==> config.mk <==
export PLATFORM = ihp-sg13g2
export DESIGN_NAME = hazard_ctrl
export DESIGN_NICKNAME = d
export VERILOG_FILES = /design/src/rtl/hazard_ctrl_pkg.sv /design/src/rtl/hazard_ctrl_mux5bit.sv /design/src/rtl/hazard_ctrl.sv
export SDC_FILE = /design/constraint.sdc
export NUM_CORES = 1
export LEC_CHECK = 0
export ABC_AREA = 1
export CORE_MARGIN = 25
export CORE_UTILIZATION = 50
export CTS_BUF_LIST = sg13g2_buf_8
export DETAILED_ROUTE_END_ITERATION = 16
export DONT_BUFFER_PORTS = 1
export HOLD_SLACK_MARGIN = 0.12
export PLACE_DENSITY = 0.68
export SETUP_SLACK_MARGIN = 0.5
export SLEW_MARGIN = 20
export SYNTH_ARGS = -nofsm -noshare
export SYNTH_HDL_FRONTEND = slang
export SYNTH_SLANG_ARGS = --single-unit
==> constraint.sdc <==
create_clock -name clk -period 1.7 [get_ports clk]
set_input_delay 0.255 -clock clk [delete_from_list [all_inputs] [get_ports clk]]
set_output_delay 0.255 -clock clk [all_outputs]
set_load 0.005 [all_outputs]
==> src/rtl/hazard_ctrl_pkg.sv <==
// -----------------------------------------------------------------------------
// hazard_ctrl_pkg
// Shared definitions for the pipeline hazard controller. This file has no ports.
// It holds:
//   - the EX operand-source encodings,
//   - the hard-wired zero register,
//   - the stage-entry structs,
//   - the forwarding-select helper.
// -----------------------------------------------------------------------------
package hazard_ctrl_pkg;

    localparam int REG_W = 5;
    localparam int CNT_W = 16;

    localparam logic [1:0]       FWD_RF    = 2'b00;
    localparam logic [1:0]       FWD_EXMEM = 2'b01;
    localparam logic [1:0]       FWD_MEMWB = 2'b10;
    localparam logic [REG_W-1:0] REG_ZERO  = '0;

    // Tracking state that every stage keeps for its instruction.
    typedef struct packed {
        logic             valid;
        logic             we;
        logic             mem_read;
        logic [REG_W-1:0] dst;
    } entry_t;

    // EX additionally remembers its source registers for operand forwarding.
    typedef struct packed {
        entry_t           ent;
        logic [REG_W-1:0] rs;
        logic [REG_W-1:0] rt;
    } ex_entry_t;

    // True when a stage entry will write a real register that matches src.
    function automatic logic writes_reg(input entry_t e, input logic [REG_W-1:0] src);
        return e.valid && e.we && (e.dst != REG_ZERO) && (e.dst == src);
    endfunction

    // The younger producer (MEM) wins over the older one (WB).
    function automatic logic [1:0] fwd_sel(input entry_t mem, input entry_t wb,
                                           input logic [REG_W-1:0] src);
        if (writes_reg(mem, src))
            return FWD_EXMEM;
        else if (writes_reg(wb, src))
            return FWD_MEMWB;
        else
            return FWD_RF;
    endfunction

endpackage

==> src/rtl/hazard_ctrl_mux5bit.sv <==
// -----------------------------------------------------------------------------
// mux5bit
// Two-way selector for a 5-bit register specifier.
// Ports:
//   sel : 0 selects a, 1 selects b
//   a   : 5-bit input
//   b   : 5-bit input
//   y   : selected 5-bit value
// -----------------------------------------------------------------------------
module mux5bit (
    input  logic       sel,
    input  logic [4:0] a,
    input  logic [4:0] b,
    output logic [4:0] y
);

    assign y = sel ? b : a;

endmodule

==> src/rtl/hazard_ctrl.sv <==
// -----------------------------------------------------------------------------
// hazard_ctrl
// Tracks the EX/MEM/WB destinations of a 5-stage pipeline. From them it
// produces:
//   - the load-use stall,
//   - the branch flush,
//   - the EX operand forwarding selects,
//   - a saturating count of stall cycles.
//
// Ports:
//   clk                    : clock; all state updates on the rising edge
//   rst_n                  : synchronous reset, active-low
//   id_valid               : decode holds a real instruction
//   id_rs, id_rt, id_rd    : decode register fields
//   id_use_rs, id_use_rt   : the decode instruction reads that operand
//   id_reg_dst             : destination select (0 = rt, 1 = rd)
//   id_reg_write           : the decode instruction writes the register file
//   id_mem_read            : the decode instruction is a load
//   branch_taken           : redirect; squashes decode
//   stall                  : hold PC and IF/ID
//   flush_id               : zero IF/ID
//   fwd_a, fwd_b           : EX operand source (00 regfile, 01 EX/MEM, 10 MEM/WB)
//   ex_dst, mem_dst, wb_dst: tracked destinations, 0 when the stage is empty
//   wb_we                  : register-file write enable
//   stall_cnt              : saturating count of stall cycles
// -----------------------------------------------------------------------------
module hazard_ctrl
    import hazard_ctrl_pkg::*;
(
    input  logic             clk,
    input  logic             rst_n,
    input  logic             id_valid,
    input  logic [REG_W-1:0] id_rs,
    input  logic [REG_W-1:0] id_rt,
    input  logic [REG_W-1:0] id_rd,
    input  logic             id_use_rs,
    input  logic             id_use_rt,
    input  logic             id_reg_dst,
    input  logic             id_reg_write,
    input  logic             id_mem_read,
    input  logic             branch_taken,
    output logic             stall,
    output logic             flush_id,
    output logic [1:0]       fwd_a,
    output logic [1:0]       fwd_b,
    output logic [REG_W-1:0] ex_dst,
    output logic [REG_W-1:0] mem_dst,
    output logic [REG_W-1:0] wb_dst,
    output logic             wb_we,
    output logic [CNT_W-1:0] stall_cnt
);

    logic [REG_W-1:0] sel_dst;
    logic [REG_W-1:0] id_dst;
    logic             load_use;
    logic             stall_int;
    ex_entry_t        ex_next;

    ex_entry_t        ent_p0;    // EX
    entry_t           ent_p1;    // MEM
    entry_t           ent_p2;    // WB
    logic [CNT_W-1:0] cnt_q;

    // Saturating increment for the stall counter.
    function automatic logic [CNT_W-1:0] sat_inc(input logic [CNT_W-1:0] v);
        return (v == {CNT_W{1'b1}}) ? v : v + 1'b1;
    endfunction

    mux5bit u_dst_mux (
        .sel (id_reg_dst),
        .a   (id_rt),
        .b   (id_rd),
        .y   (sel_dst)
    );

    // A non-writing instruction carries register 0 so it can never match.
    assign id_dst = id_reg_write ? sel_dst : REG_ZERO;

    // Decode stage: hazard detection and next EX entry
    always_comb begin
        load_use = id_valid && ent_p0.ent.valid && ent_p0.ent.mem_read &&
                   (ent_p0.ent.dst != REG_ZERO) &&
                   ((id_use_rs && (id_rs == ent_p0.ent.dst)) ||
                    (id_use_rt && (id_rt == ent_p0.ent.dst)));

        // A taken branch squashes decode, so the hazard it would have caused is moot.
        stall_int = load_use && !branch_taken;

        ex_next = '0;
        if (id_valid && !load_use && !branch_taken) begin
            ex_next.ent.valid    = 1'b1;
            ex_next.ent.we       = id_reg_write;
            ex_next.ent.mem_read = id_mem_read;
            ex_next.ent.dst      = id_dst;
            ex_next.rs           = id_rs;
            ex_next.rt           = id_rt;
        end
    end

    // EX / MEM / WB stage registers
    always_ff @(posedge clk) begin
        if (!rst_n) begin
            ent_p0 <= '0;
            ent_p1 <= '0;
            ent_p2 <= '0;
            cnt_q  <= '0;
        end else begin
            ent_p0 <= ex_next;
            ent_p1 <= ent_p0.ent;
            ent_p2 <= ent_p1;
            if (stall_int)
                cnt_q <= sat_inc(cnt_q);
        end
    end

    // Outputs: quiet while reset is held, even before the clearing edge.
    always_comb begin
        stall    = 1'b0;
        flush_id = 1'b0;
        fwd_a    = FWD_RF;
        fwd_b    = FWD_RF;
        ex_dst   = REG_ZERO;
        mem_dst  = REG_ZERO;
        wb_dst   = REG_ZERO;
        wb_we    = 1'b0;
        if (rst_n) begin
            stall    = stall_int;
            flush_id = branch_taken;
            fwd_a    = fwd_sel(ent_p1, ent_p2, ent_p0.rs);
            fwd_b    = fwd_sel(ent_p1, ent_p2, ent_p0.rt);
            ex_dst   = ent_p0.ent.valid ? ent_p0.ent.dst : REG_ZERO;
            mem_dst  = ent_p1.valid     ? ent_p1.dst     : REG_ZERO;
            wb_dst   = ent_p2.valid     ? ent_p2.dst     : REG_ZERO;
            wb_we    = ent_p2.valid && ent_p2.we;
        end
    end

    assign stall_cnt = cnt_q;

    // Past EX, the load flag has no consumer.
    logic unused_mem_read;
    assign unused_mem_read = ent_p1.mem_read ^ ent_p2.mem_read;

endmodule

==> results by group, run 1 <==
Critical path
  – Critical path, cell by cell: nand2_2 -> buf_1 -> buf_1 -> buf_1 -> buf_1 -> buf_2 -> buf_2 -> buf_1 -> buf_1 -> buf_2 -> buf_2 -> buf_2 -> buf_1 -> buf_1 -> buf_1 -> buf_2 -> nor3_2 -> a21oi_2 -> nor2_2
  – CP max-delay cell: dfrbpq_2
  – Type of origin of the critical path: flop
  – Crit end category: flop
  – CP Max Fanout: 4
  – R2R cell count: 19
  – WP buf/inv: 15
  – Critical path class: flop to flop
  – CP Depth: 19
  – Critical path's largest stage delay: between 0.2 and 0.25 ns
  – Most Frequent Cell on Critical Path: buf_1
  – Worst path required time: roughly 1.8 ns
  – CP delay by family, top: buffers and inverters
  – Arrival time worst endpoint: 1.77 ns

Clock tree
  – CTS tree: done
  – Reg clk slew, reported paths: ~0.03 ns
  – Clock Latency Late Sink: approximately 0.17 ns
  – Clk buf depth: 2
  – Root Driver: buf_8
  – Hold_buf cts: 0
  – Number of buffers created by CTS: 9
  – H-Tree Depth: 3
  – CTS Sinks: between 40 and 50

Logic synthesis
  – Synth top area share: 0.5074
  – FF+latch count, synth: 48
  – Netlist cell types: 28
  – Cell taking the most area after synthesis: dfrbpq_1
  – Seq/Total Area, Yosys: 0.5074
  – Synthesized instance count: just over 300
  – Yosys warning count: 1
  – Netlist Area Pre-Place: ~4600 µm²
  – Leading cell types by total area after synthesis: dfrbpq_1, nand2_1, xor2_1, nor2_1, inv_1
  – Syn avg cell area: roughly 15 µm²

Routing
  – DR WL/cell: about 23 µm
  – Metal2 WL: ~5.4 mm
  – Metal4 wire len: between 200 and 300 µm
  – Post-route antenna net violation count: 0
  – Number of remaining DRC errors: 0
  – Vias after detailed routing: 2223
  – Post-Route WL: roughly 10 mm
  – Vias per inst: a little over 5
  – 1st-iter DRT viols: 210
  – Total iterations of the first detailed-routing run: 4
  – Metal3 WL: 4.225 mm

Floorplanning
  – Die X: ~150 µm
  – Initial core utilization: 0.5134
  – IO Pins: 62
  – Tapcells inserted: 0
  – DIE AREA: roughly 21000 µm²
  – # rows: 25
  – Core area: 9027 µm²
  – Die H: approximately 150 µm

Placement
  – Buffers added on ports: 0
  – Placed Area: approximately 5000 µm²
  – GP Congestion: 0.5415
  – HPWL Detailed: 6.871 mm

Cells and area
  – Fraction of layout cells with a size suffix above 1: 0.2135
  – Final Core Density: 0.6579
  – Commonest cells after routing, fill and taps aside: buf_1, nand2_1, tiehi
  – Commonest non-fill, non-tap cell in the layout: buf_1
  – Final net count: between 400 and 500
  – Antenna diode count: 0
  – Cell area after layout: 5939 µm²
  – Syn-to-layout area delta: 28.15%

STA
  – Actual slew at the worst max-slew pin: between 0.15 and 0.2 ns
  – RSZ-0062 raised after global routing: true
  – Hold Fails Final Rpt: 0
  – Skew final: ~0.0026 ns
  – Slew Viols, Final: 0
  – Slew HR: 0.9281
  – Fin crit share: 1.010
  – Final Setup Violations: 1
  – Final setup margin: -0.01667 ns
  – Max Clock Freq: between 500 and 600 MHz
  – Pins over their fanout limit: 0
  – Final min period: ~1.7 ns

Power and ir drop
  – Sw Share: 0.1470
  – Switching power: about 340 µW
  – PD cells: about 400 nW/µm²
  – Peak VDD IR: approximately 2.5 mV
  – Power share of the combinational group: 0.032
  – Lkg Pwr: between 0.2 and 0.25 µW
  – Internal power: ~2000 µW
  – Sequential Power Share: 0.670
  – Clk pwr share: 0.298
  – Overall power: around 2300 µW

Global route
  – Tot GR Track Use: 0.06364
  – First-pass GRT wire length: ~15 mm
  – Largest net degree at the start of global routing: 31
  – Initial antenna violation count: 0
  – Grt total ovfl: 0
  – Number of global-route vias before repair: about 2300

Hold path
  – Worst Hold Path Cells: 2
  – Hold WC Path Type: input pin to flop

Run status
  – Outcome: complete, but fails checks
  – Violated checks: negative setup slack

Run
  – Maxcap violations: 0
-- repair_timing --
item	4_1_cts	5_1_grt
hold endpoints to repair	0	0
pin swaps	15	22
setup buffers	48	13
endpoints found under the setup margin	34	34
resized for setup	25	41
-- logic make-up (layout without fill, tap and decap cells) --
logic type                Yosys count  count (layout)  share of synthesized area
and+or+nand+nor                   152             152                     0.2745
buffers and inverters              50             130                    0.07557
other                               1              48                   0.001566
xor gates and xnor gates           28              28                    0.08771
DFF                                48              48                     0.5074
AOI/OAI and AO/OA                  25              25                    0.05323
-- layout make-up --
type | count | area (µm²)
clock inverters | 7 | 38.10
multi-input cells | 205 | 2101
tie cells | 48 | 348.4
clock buffers | 9 | 212.3
inverters | 44 | 272.2
fillers | 467 | 3088
flip-flops and latches | 48 | 2377
repair buffers | 70 | 589.7
-- Yosys cell counts --
| library cell | instances |
|---|---|
| nand2_1 | 56 |
| a221oi_1 | 1 |
| nor3_1 | 8 |
| nor3_2 | 3 |
| a21oi_2 | 2 |
| nor2b_1 | 19 |
| buf_1 | 2 |
| nor2_1 | 34 |
| and2_1 | 2 |
| xor2_1 | 18 |
| or3_1 | 1 |
| nor2_2 | 1 |
| tiehi | 1 |
| dfrbpq_1 | 48 |
| a21oi_1 | 17 |
| nand4_1 | 6 |
| buf_4 | 2 |
| inv_8 | 1 |
| nand2_2 | 5 |
| a22oi_1 | 2 |
| buf_2 | 1 |
| buf_16 | 1 |
| nor4_1 | 3 |
| inv_1 | 43 |
| o21ai_1 | 3 |
| nand3_1 | 13 |
| and3_1 | 1 |
| xnor2_1 | 10 |
-- worst reg2reg max path, stage by stage (launching register included) --
cell      delay [ns]
dfrbpq_2        0.21
nand2_2         0.07
buf_1           0.08
buf_1           0.06
buf_1           0.06
buf_1           0.07
buf_2           0.08
buf_2           0.08
buf_1           0.06
buf_1           0.06
buf_2           0.07
buf_2           0.07
buf_2           0.08
buf_1           0.06
buf_1           0.07
buf_1           0.07
buf_2           0.08
nor3_2          0.12
a21oi_2         0.09
nor2_2          0.05
-- layer usage --
metal	share of wire	track usage
Metal2	0.55	0.1664
Metal3	0.43	0.09637
Metal4	0.027	0
Metal5	0.00020	0
-- path summary, 6_finish.rpt --
kind	from	end	slack [ns]
max	stall_cnt[1]	stall_cnt[3]	-0.02
min	rst_n	ent_p1[6]	0.16
max reg2reg	stall_cnt[1]	stall_cnt[3]	-0.02
min reg2reg	ent_p0[16]	ent_p1[6]	0.26
-- flip-flops by register name, indices dropped and copies added (netlist names) --
register / cells
ent_p0: 18
stall_cnt: 16
ent_p1: 7
ent_p2: 7
-- stage by stage --
stage | setup slack, ns | hold WS [ns] | cells | setup TNS (ns)
after global routing | -0.1347 | 0.1486 | 431 | -0.4415
after CTS | 0.1140 | 0.1568 | 418 | 0
final | -0.01667 | 0.1635 | 431 | -0.01667
after detailed placement | 0.02812 | 0.2454 | 354 | 0
after global placement | 0.1144 | 0.2448 | 354 | 0
after floorplan | 0.2664 | 0.2412 | 351 | 0
-- power groups by stage --
stage / registers, µW / logic (µW) / clock network, µW
after floorplan: 1560 / 54.6 / 0
after global placement: 1570 / 55.2 / 0
after detailed placement: 1570 / 57.1 / 0
after CTS: 1550 / 61.0 / 706
after global routing: 1550 / 83.3 / 748
final: 1550 / 74.0 / 692
No activity file was read; power rests on OpenSTA's default activity.
==> run 2: changes to the inputs <==
PLACE_DENSITY = 0.8   (was 0.68)
==> results by group, run 2 (synthesis results as in run 1) <==
Global route
  – Number of global-route vias before repair: 2182 (-4.3%)
  – Initial antenna violation count: 0 (unchanged)
  – Tot GR Track Use: 0.06136 (-0.002278)
  – Largest net degree at the start of global routing: 31 (unchanged)
  – Grt total ovfl: 0 (unchanged)
  – First-pass GRT wire length: 14.51 mm (-3.4%)

Routing
  – Metal3 WL: 4.070 mm (-3.7%)
  – Vias per inst: 5.439 (+5.4%)
  – Total iterations of the first detailed-routing run: 4 (unchanged)
  – Post-route antenna net violation count: 0 (unchanged)
  – DR WL/cell: 23.46 µm (+2.1%)
  – Vias after detailed routing: 2344 (+5.4%)
  – Post-Route WL: 10.11 mm (+2.1%)
  – Metal2 WL: 5.289 mm (-2.2%)
  – 1st-iter DRT viols: 260 (+24%)
  – DR top layer: Metal4
  – Number of remaining DRC errors: 0 (unchanged)
  – Metal4 wire len: 751 µm (+180%)

Floorplanning
  – Die H: 146.3 µm (unchanged)
  – Die X: 146.3 µm (unchanged)
  – Tapcells inserted: 0 (unchanged)
  – Core area: 9027 µm² (unchanged)
  – DIE AREA: 21390 µm² (unchanged)
  – IO Pins: 62 (unchanged)
  – # rows: 25 (unchanged)
  – Initial core utilization: 0.5134 (unchanged)

Placement
  – GP Congestion: 0.5301 (-2.1%)
  – Dpl cells: 352 (-0.56%)
  – Buffers added on ports: 0 (unchanged)
  – Placed Area: 4944 µm² (-0.47%)
  – HPWL Detailed: 6.811 mm (-0.88%)

Critical path
  – Critical path class: flop to flop
  – Critical path's largest stage delay: 0.21 ns (about the same)
  – Most Frequent Cell on Critical Path: buf_1
  – Critical path, cell by cell: nand2_2 -> buf_1 -> buf_1 -> buf_1 -> buf_1 -> buf_1 -> buf_1 -> buf_1 -> buf_1 -> buf_1 -> buf_1 -> buf_1 -> buf_1 -> buf_1 -> buf_1 -> buf_1 -> nor3_1 -> a21oi_1 -> nor2_1
  – RR Startpoint: stall_cnt[1]
  – CP endpoint: stall_cnt[3]
  – Worst setup path startpoint: stall_cnt[1]
  – Arrival time worst endpoint: 1.79 ns (+0.02 ns)
  – Worst path required time: 1.75 ns (about the same)
  – Crit end category: flop
  – Crit Reg-Reg Endpoint: stall_cnt[3]
  – Type of origin of the critical path: flop
  – Reg2Reg Setup Slack: -0.04 ns (-0.02 ns)
  – R2R cell count: 19 (unchanged)
  – CP max-delay cell: dfrbpq_2
  – CP Max Fanout: 4 (unchanged)

STA
  – Final setup margin: -0.04118 ns (-0.02451 ns)
  – Pins over their fanout limit: 0 (unchanged)
  – Max Clock Freq: 574.3 MHz (-1.4%)
  – Setup TNS: -0.1386 ns (-0.1220 ns)
  – Fin crit share: 1.024 (+0.01442)
  – RSZ-0062 raised after global routing: true
  – Slew HR: 0.9249 (-0.003147)
  – Final Setup Violations: 6 (+5)
  – Final min period: 1.741 ns (+0.02451 ns)
  – Skew final: 0.003353 ns (+0.0007364 ns)
  – Actual slew at the worst max-slew pin: 0.1882 ns (+0.007891 ns)
  – Hold Fails Final Rpt: 0 (unchanged)
  – Slew Viols, Final: 0 (unchanged)

Power and ir drop
  – Peak VDD IR: 5.882 mV (+130%)
  – Lkg Pwr: 0.2220 µW (+1.4%)
  – PD cells: 392.1 nW/µm² (+0.38%)
  – Overall power: 2306 µW (-0.60%)

Clock tree
  – Number of buffers created by CTS: 9 (unchanged)
  – Clk buf depth: 2 (unchanged)
  – Hold_buf cts: 0 (unchanged)
  – H-Tree Depth: 3 (unchanged)
  – Clock Latency Late Sink: 0.17 ns (about the same)
  – Root Driver: buf_8
  – CTS tree: done
  – Reg clk slew, reported paths: 0.03 ns (about the same)
  – CTS Sinks: 48 (unchanged)

Run
  – Maxcap violations: 0 (unchanged)

Cells and area
  – Final Core Density: 0.6515 (-0.006432)
  – Non-filler cells, final: 431 (unchanged)
  – Fraction of layout cells with a size suffix above 1: 0.1856 (-0.02784)
  – Largest Register: ent_p0
  – Commonest cells after routing, fill and taps aside: buf_1, tiehi, nand2_1
  – Cell area after layout: 5880 µm² (-0.98%)
  – Syn-to-layout area delta: 26.90%
  – Antenna diode count: 0 (unchanged)
  – Final net count: 450 (unchanged)
  – Max reg flops: 18 (unchanged)
  – Filler Cell Count: 459 (-1.7%)
  – Commonest non-fill, non-tap cell in the layout: buf_1

Run status
  – Violated checks: negative setup slack
  – Outcome: complete, but fails checks

Hold path
  – Hold WC Path Type: input pin to flop
## run 2: cell count changes in the layout (fill, tap and decap cells not counted), moves of 4 or more
cell,delta
nand2_1,-4
nor2_2,-5
nor2_1,+5
nand2_2,+4
buf_1,+4
## run 2: worst min path at each step
| stage | from | to | slack [ns] | cells after the start |
|---|---|---|---|---|
| after floorplan | ent_p0[16] | ent_p1[6] | 0.24 | 2 |
| after global placement | ent_p0[16] | ent_p1[6] | 0.25 | 2 |
| after detailed placement | ent_p0[16] | ent_p1[6] | 0.24 | 2 |
| after CTS | id_mem_read | ent_p0[15] | 0.16 | 1 |
| after global routing | id_rt[2] | ent_p0[2] | 0.15 | 1 |
| final | rst_n | ent_p1[6] | 0.16 | 2 |
## run 2: worst max-delay path, delay by kind of cell (launching register included)
kind            cells  cell delay (ns)
simple gates        3             0.28
flops               1             0.21
compound gates      1             0.10
buf+inv            15             1.05
## run 2: repair_timing
item                       CTS  global route
setup buffers               38            25
setup endpoints to repair   33            32
resized for setup           24            31
pin swaps                   14            18
## run 2: area by class of cell
class | count | area, µm² | share of cell area
Clock inverter | 7 | 38.10 | 0.006479
Timing Repair Buffer | 70 | 567.9 | 0.09658
Multi-Input combinational cell | 205 | 2067 | 0.3514
Sequential cell | 48 | 2375 | 0.4039
Tie cell | 48 | 348.4 | 0.05924
Clock buffer | 9 | 212.3 | 0.03610
Inverter | 44 | 272.2 | 0.04628
## run 2: metal layers
layer | vias up | track usage
Metal1 | 1194 | -
Metal2 | 1042 | 0.1598
Metal3 | 108 | 0.09164
Metal4 | 0 | 0.002350
Metal5 | - | 0
## run 2: per-stage QoR
stage                     hold slack, ns  setup WS [ns]
after floorplan                   0.2412         0.2664
after global placement            0.2467         0.1372
after detailed placement          0.2444        0.05333
after CTS                         0.1580         0.1352
after global routing              0.1510        -0.1549
final                             0.1646       -0.04118
## run 2: report_power, final
group / internal (µW) / switching [µW]
combinational: 24.8 / 39.9
clock: 402 / 285
sequential: 1550 / 7.43
==> run 3: changes to the inputs <==
SKIP_CTS_REPAIR_TIMING = 1   (was not set)
TNS_END_PERCENT = 30   (was not set)
==> results by group, run 3 (synthesis results as in run 1) <==
Floorplanning
  – Core area: 9027 µm² (unchanged)
  – Initial core utilization: 0.5134 (unchanged)
  – DIE AREA: 21390 µm² (unchanged)
  – IO Pins: 62 (unchanged)
  – # rows: 25 (unchanged)
  – Die X: 146.3 µm (unchanged)
  – Die H: 146.3 µm (unchanged)
  – Tapcells inserted: 0 (unchanged)

Run status
  – Outcome: finished, final reports clean

Power and ir drop
  – Clk pwr share: 0.301 (+0.003)
  – Sequential Power Share: 0.673 (about the same)
  – PD cells: 434.1 nW/µm² (+11%)
  – Switching power: 334.6 µW (+0.68%)
  – Internal power: 1970 µW (-0.17%)
  – Sw Share: 0.1452 (+0.001046)
  – Peak VDD IR: 2.455 mV (-58%)
  – Power share of the combinational group: 0.026 (-0.002)
  – Lkg Pwr: 0.2536 µW (+14%)

Critical path
  – Critical path, cell by cell: nand2_2 -> nor3_2 -> nand4_1 -> nor3_2 -> nand4_1 -> nor3_2 -> nand3_1 -> buf_2 -> buf_8 -> nand3_1 -> nand2_1 -> nor2_2
  – WP buf/inv: 2 (-13)
  – CP Max Fanout: 8 (+4)
  – Critical path class: flop to flop
  – Most Frequent Cell on Critical Path: nor3_2
  – Critical path's largest stage delay: 0.21 ns (about the same)
  – Arrival time worst endpoint: 1.67 ns (-0.12 ns)
  – CP delay by family, top: simple AND/OR/NAND/NOR gates
  – Crit end category: flop
  – CP max-delay cell: dfrbpq_2
  – Type of origin of the critical path: flop
  – Worst path required time: 1.75 ns (about the same)

Clock tree
  – Clock Latency Late Sink: 0.17 ns (about the same)
  – CTS tree: done
  – Number of buffers created by CTS: 9 (unchanged)
  – Root Driver: buf_8
  – H-Tree Depth: 3 (unchanged)
  – Reg clk slew, reported paths: 0.03 ns (about the same)
  – CTS Sinks: 48 (unchanged)
  – Clk buf depth: 2 (unchanged)

Routing
  – DR WL/cell: 23.06 µm (-1.7%)
  – Number of remaining DRC errors: 0 (unchanged)
  – 1st-iter DRT viols: 155 (-40%)
  – Metal4 wire len: 346 µm (-54%)
  – Vias per inst: 5.412 (-0.48%)
  – Total iterations of the first detailed-routing run: 4 (unchanged)
  – Post-Route WL: 8.671 mm (-14%)
  – Post-route antenna net violation count: 0 (unchanged)
  – Vias after detailed routing: 2035 (-13%)
  – Metal3 WL: 3.646 mm (-10%)
  – Metal2 WL: 4.656 mm (-12%)

Cells and area
  – Final net count: 395 (-12%)
  – Fraction of layout cells with a size suffix above 1: 0.1037 (-0.08189)
  – Commonest cells after routing, fill and taps aside: nand2_1, inv_1, tiehi
  – Largest Register: ent_p0
  – Commonest non-fill, non-tap cell in the layout: nand2_1
  – Syn-to-layout area delta: 14.57%
  – Filler Cell Count: 489 (+6.5%)
  – Antenna diode count: 0 (unchanged)
  – Max reg flops: 18 (unchanged)
  – Final Core Density: 0.5881 (-0.06332)
  – Seq. cell area: 2359 µm² (-0.69%)
  – Area of the multi-input gates: 1969 µm² (-4.7%)
  – Cell area after layout: 5309 µm² (-9.7%)

Global route
  – First-pass GRT wire length: 13.19 mm (-9.1%)
  – Initial antenna violation count: 0 (unchanged)
  – Grt total ovfl: 0 (unchanged)
  – Largest net degree at the start of global routing: 31 (unchanged)
  – Number of global-route vias before repair: 1970 (-9.7%)
  – Tot GR Track Use: 0.05644 (-0.004928)

STA
  – Fin crit share: 0.9543 (-0.06992)
  – Skew final: 0.004974 ns (+0.001621 ns)
  – Max Clock Freq: 616.4 MHz (+7.3%)
  – Slew Viols, Final: 0 (unchanged)
  – Final min period: 1.622 ns (-0.1189 ns)
  – Hold Fails Final Rpt: 0 (unchanged)
  – RSZ-0062 raised after global routing: true
  – Slew HR: 0.9073 (-0.01759)
  – Actual slew at the worst max-slew pin: 0.2323 ns (+0.04411 ns)
  – Final Setup Violations: 0 (-6)
  – Pins over their fanout limit: 0 (unchanged)

Hold path
  – Hold WC Path Type: input pin to flop

Placement
  – HPWL Detailed: 6.821 mm (+0.15%)
  – GP Congestion: 0.5358 (+1.1%)
  – Placed Area: 4935 µm² (-0.18%)
  – Buffers added on ports: 0 (unchanged)

Run
  – Maxcap violations: 0 (unchanged)
-- run 3: changes by cell type in the layout (fill, tap and decap cells not counted), moves of 4 or more --
cell      previous run  this run
inv_2                5         1
nand2_2             17         9
nor2_1              28        32
dfrbpq_1            35        44
dfrbpq_2            13         4
buf_2                7         2
inv_1               43        49
nor2_2               7         3
buf_1               59        12
nand2_1             44        52
-- run 3: cell type report --
type	count	share of cell area
Clock buffer	9	0.03999
Clock inverter	7	0.007177
Inverter	44	0.04785
Multi-Input combinational cell	205	0.3708
Sequential cell	48	0.4443
Tie cell	48	0.06562
Timing Repair Buffer	15	0.02427
-- run 3: power by group through the flow --
stage | Sequential, µW | Combinational [µW] | Clock (µW)
after global placement | 1570 | 54.9 | 0
after detailed placement | 1570 | 56.2 | 0
final | 1550 | 59.6 | 693
after floorplan | 1560 | 54.4 | 0
after CTS | 1550 | 56.7 | 717
after global routing | 1550 | 68.6 | 759
-- run 3: path summary, 6_finish.rpt --
path	start	end	slack (ns)	cells past startpoint
max reg2reg	stall_cnt[1]	stall_cnt[3]	0.08	12
min	rst_n	ent_p1[0]	0.17	2
max	stall_cnt[1]	stall_cnt[3]	0.08	12
min reg2reg	ent_p0[16]	ent_p1[6]	0.26	2
-- run 3: layer usage --
layer | up-vias | share of wire | GRT usage
Metal2 | 893 | 0.54 | 0.1502
Metal1 | 1082 | - | -
Metal5 | - | 0.0025 | 0
Metal3 | 56 | 0.42 | 0.08233
Metal4 | 4 | 0.040 | 0.001495
-- run 3: per-stage QoR --
step / setup TNS [ns] / hold slack, ns / setup WS, ns / instances / total power, µW
finish: 0 / 0.1664 / 0.07769 / 376 / 2304
global route: -0.01418 / 0.1486 / -0.01271 / 376 / 2380
CTS: -0.006945 / 0.1568 / -0.006945 / 368 / 2325
detailed placement: 0 / 0.2485 / 0.01148 / 352 / 1623
global placement: 0 / 0.2481 / 0.1134 / 352 / 1621
floorplan: 0 / 0.2412 / 0.2661 / 351 / 1619
-- run 3: worst register-to-register path: stages, from the launching register on --
cell and delay [ns]:
dfrbpq_2 0.21, nand2_2 0.07, nor3_2 0.12, nand4_1 0.19
nor3_2 0.14, nand4_1 0.16, nor3_2 0.13, nand3_1 0.09
buf_2 0.12, buf_8 0.09, nand3_1 0.06, nand2_1 0.08
nor2_2 0.06
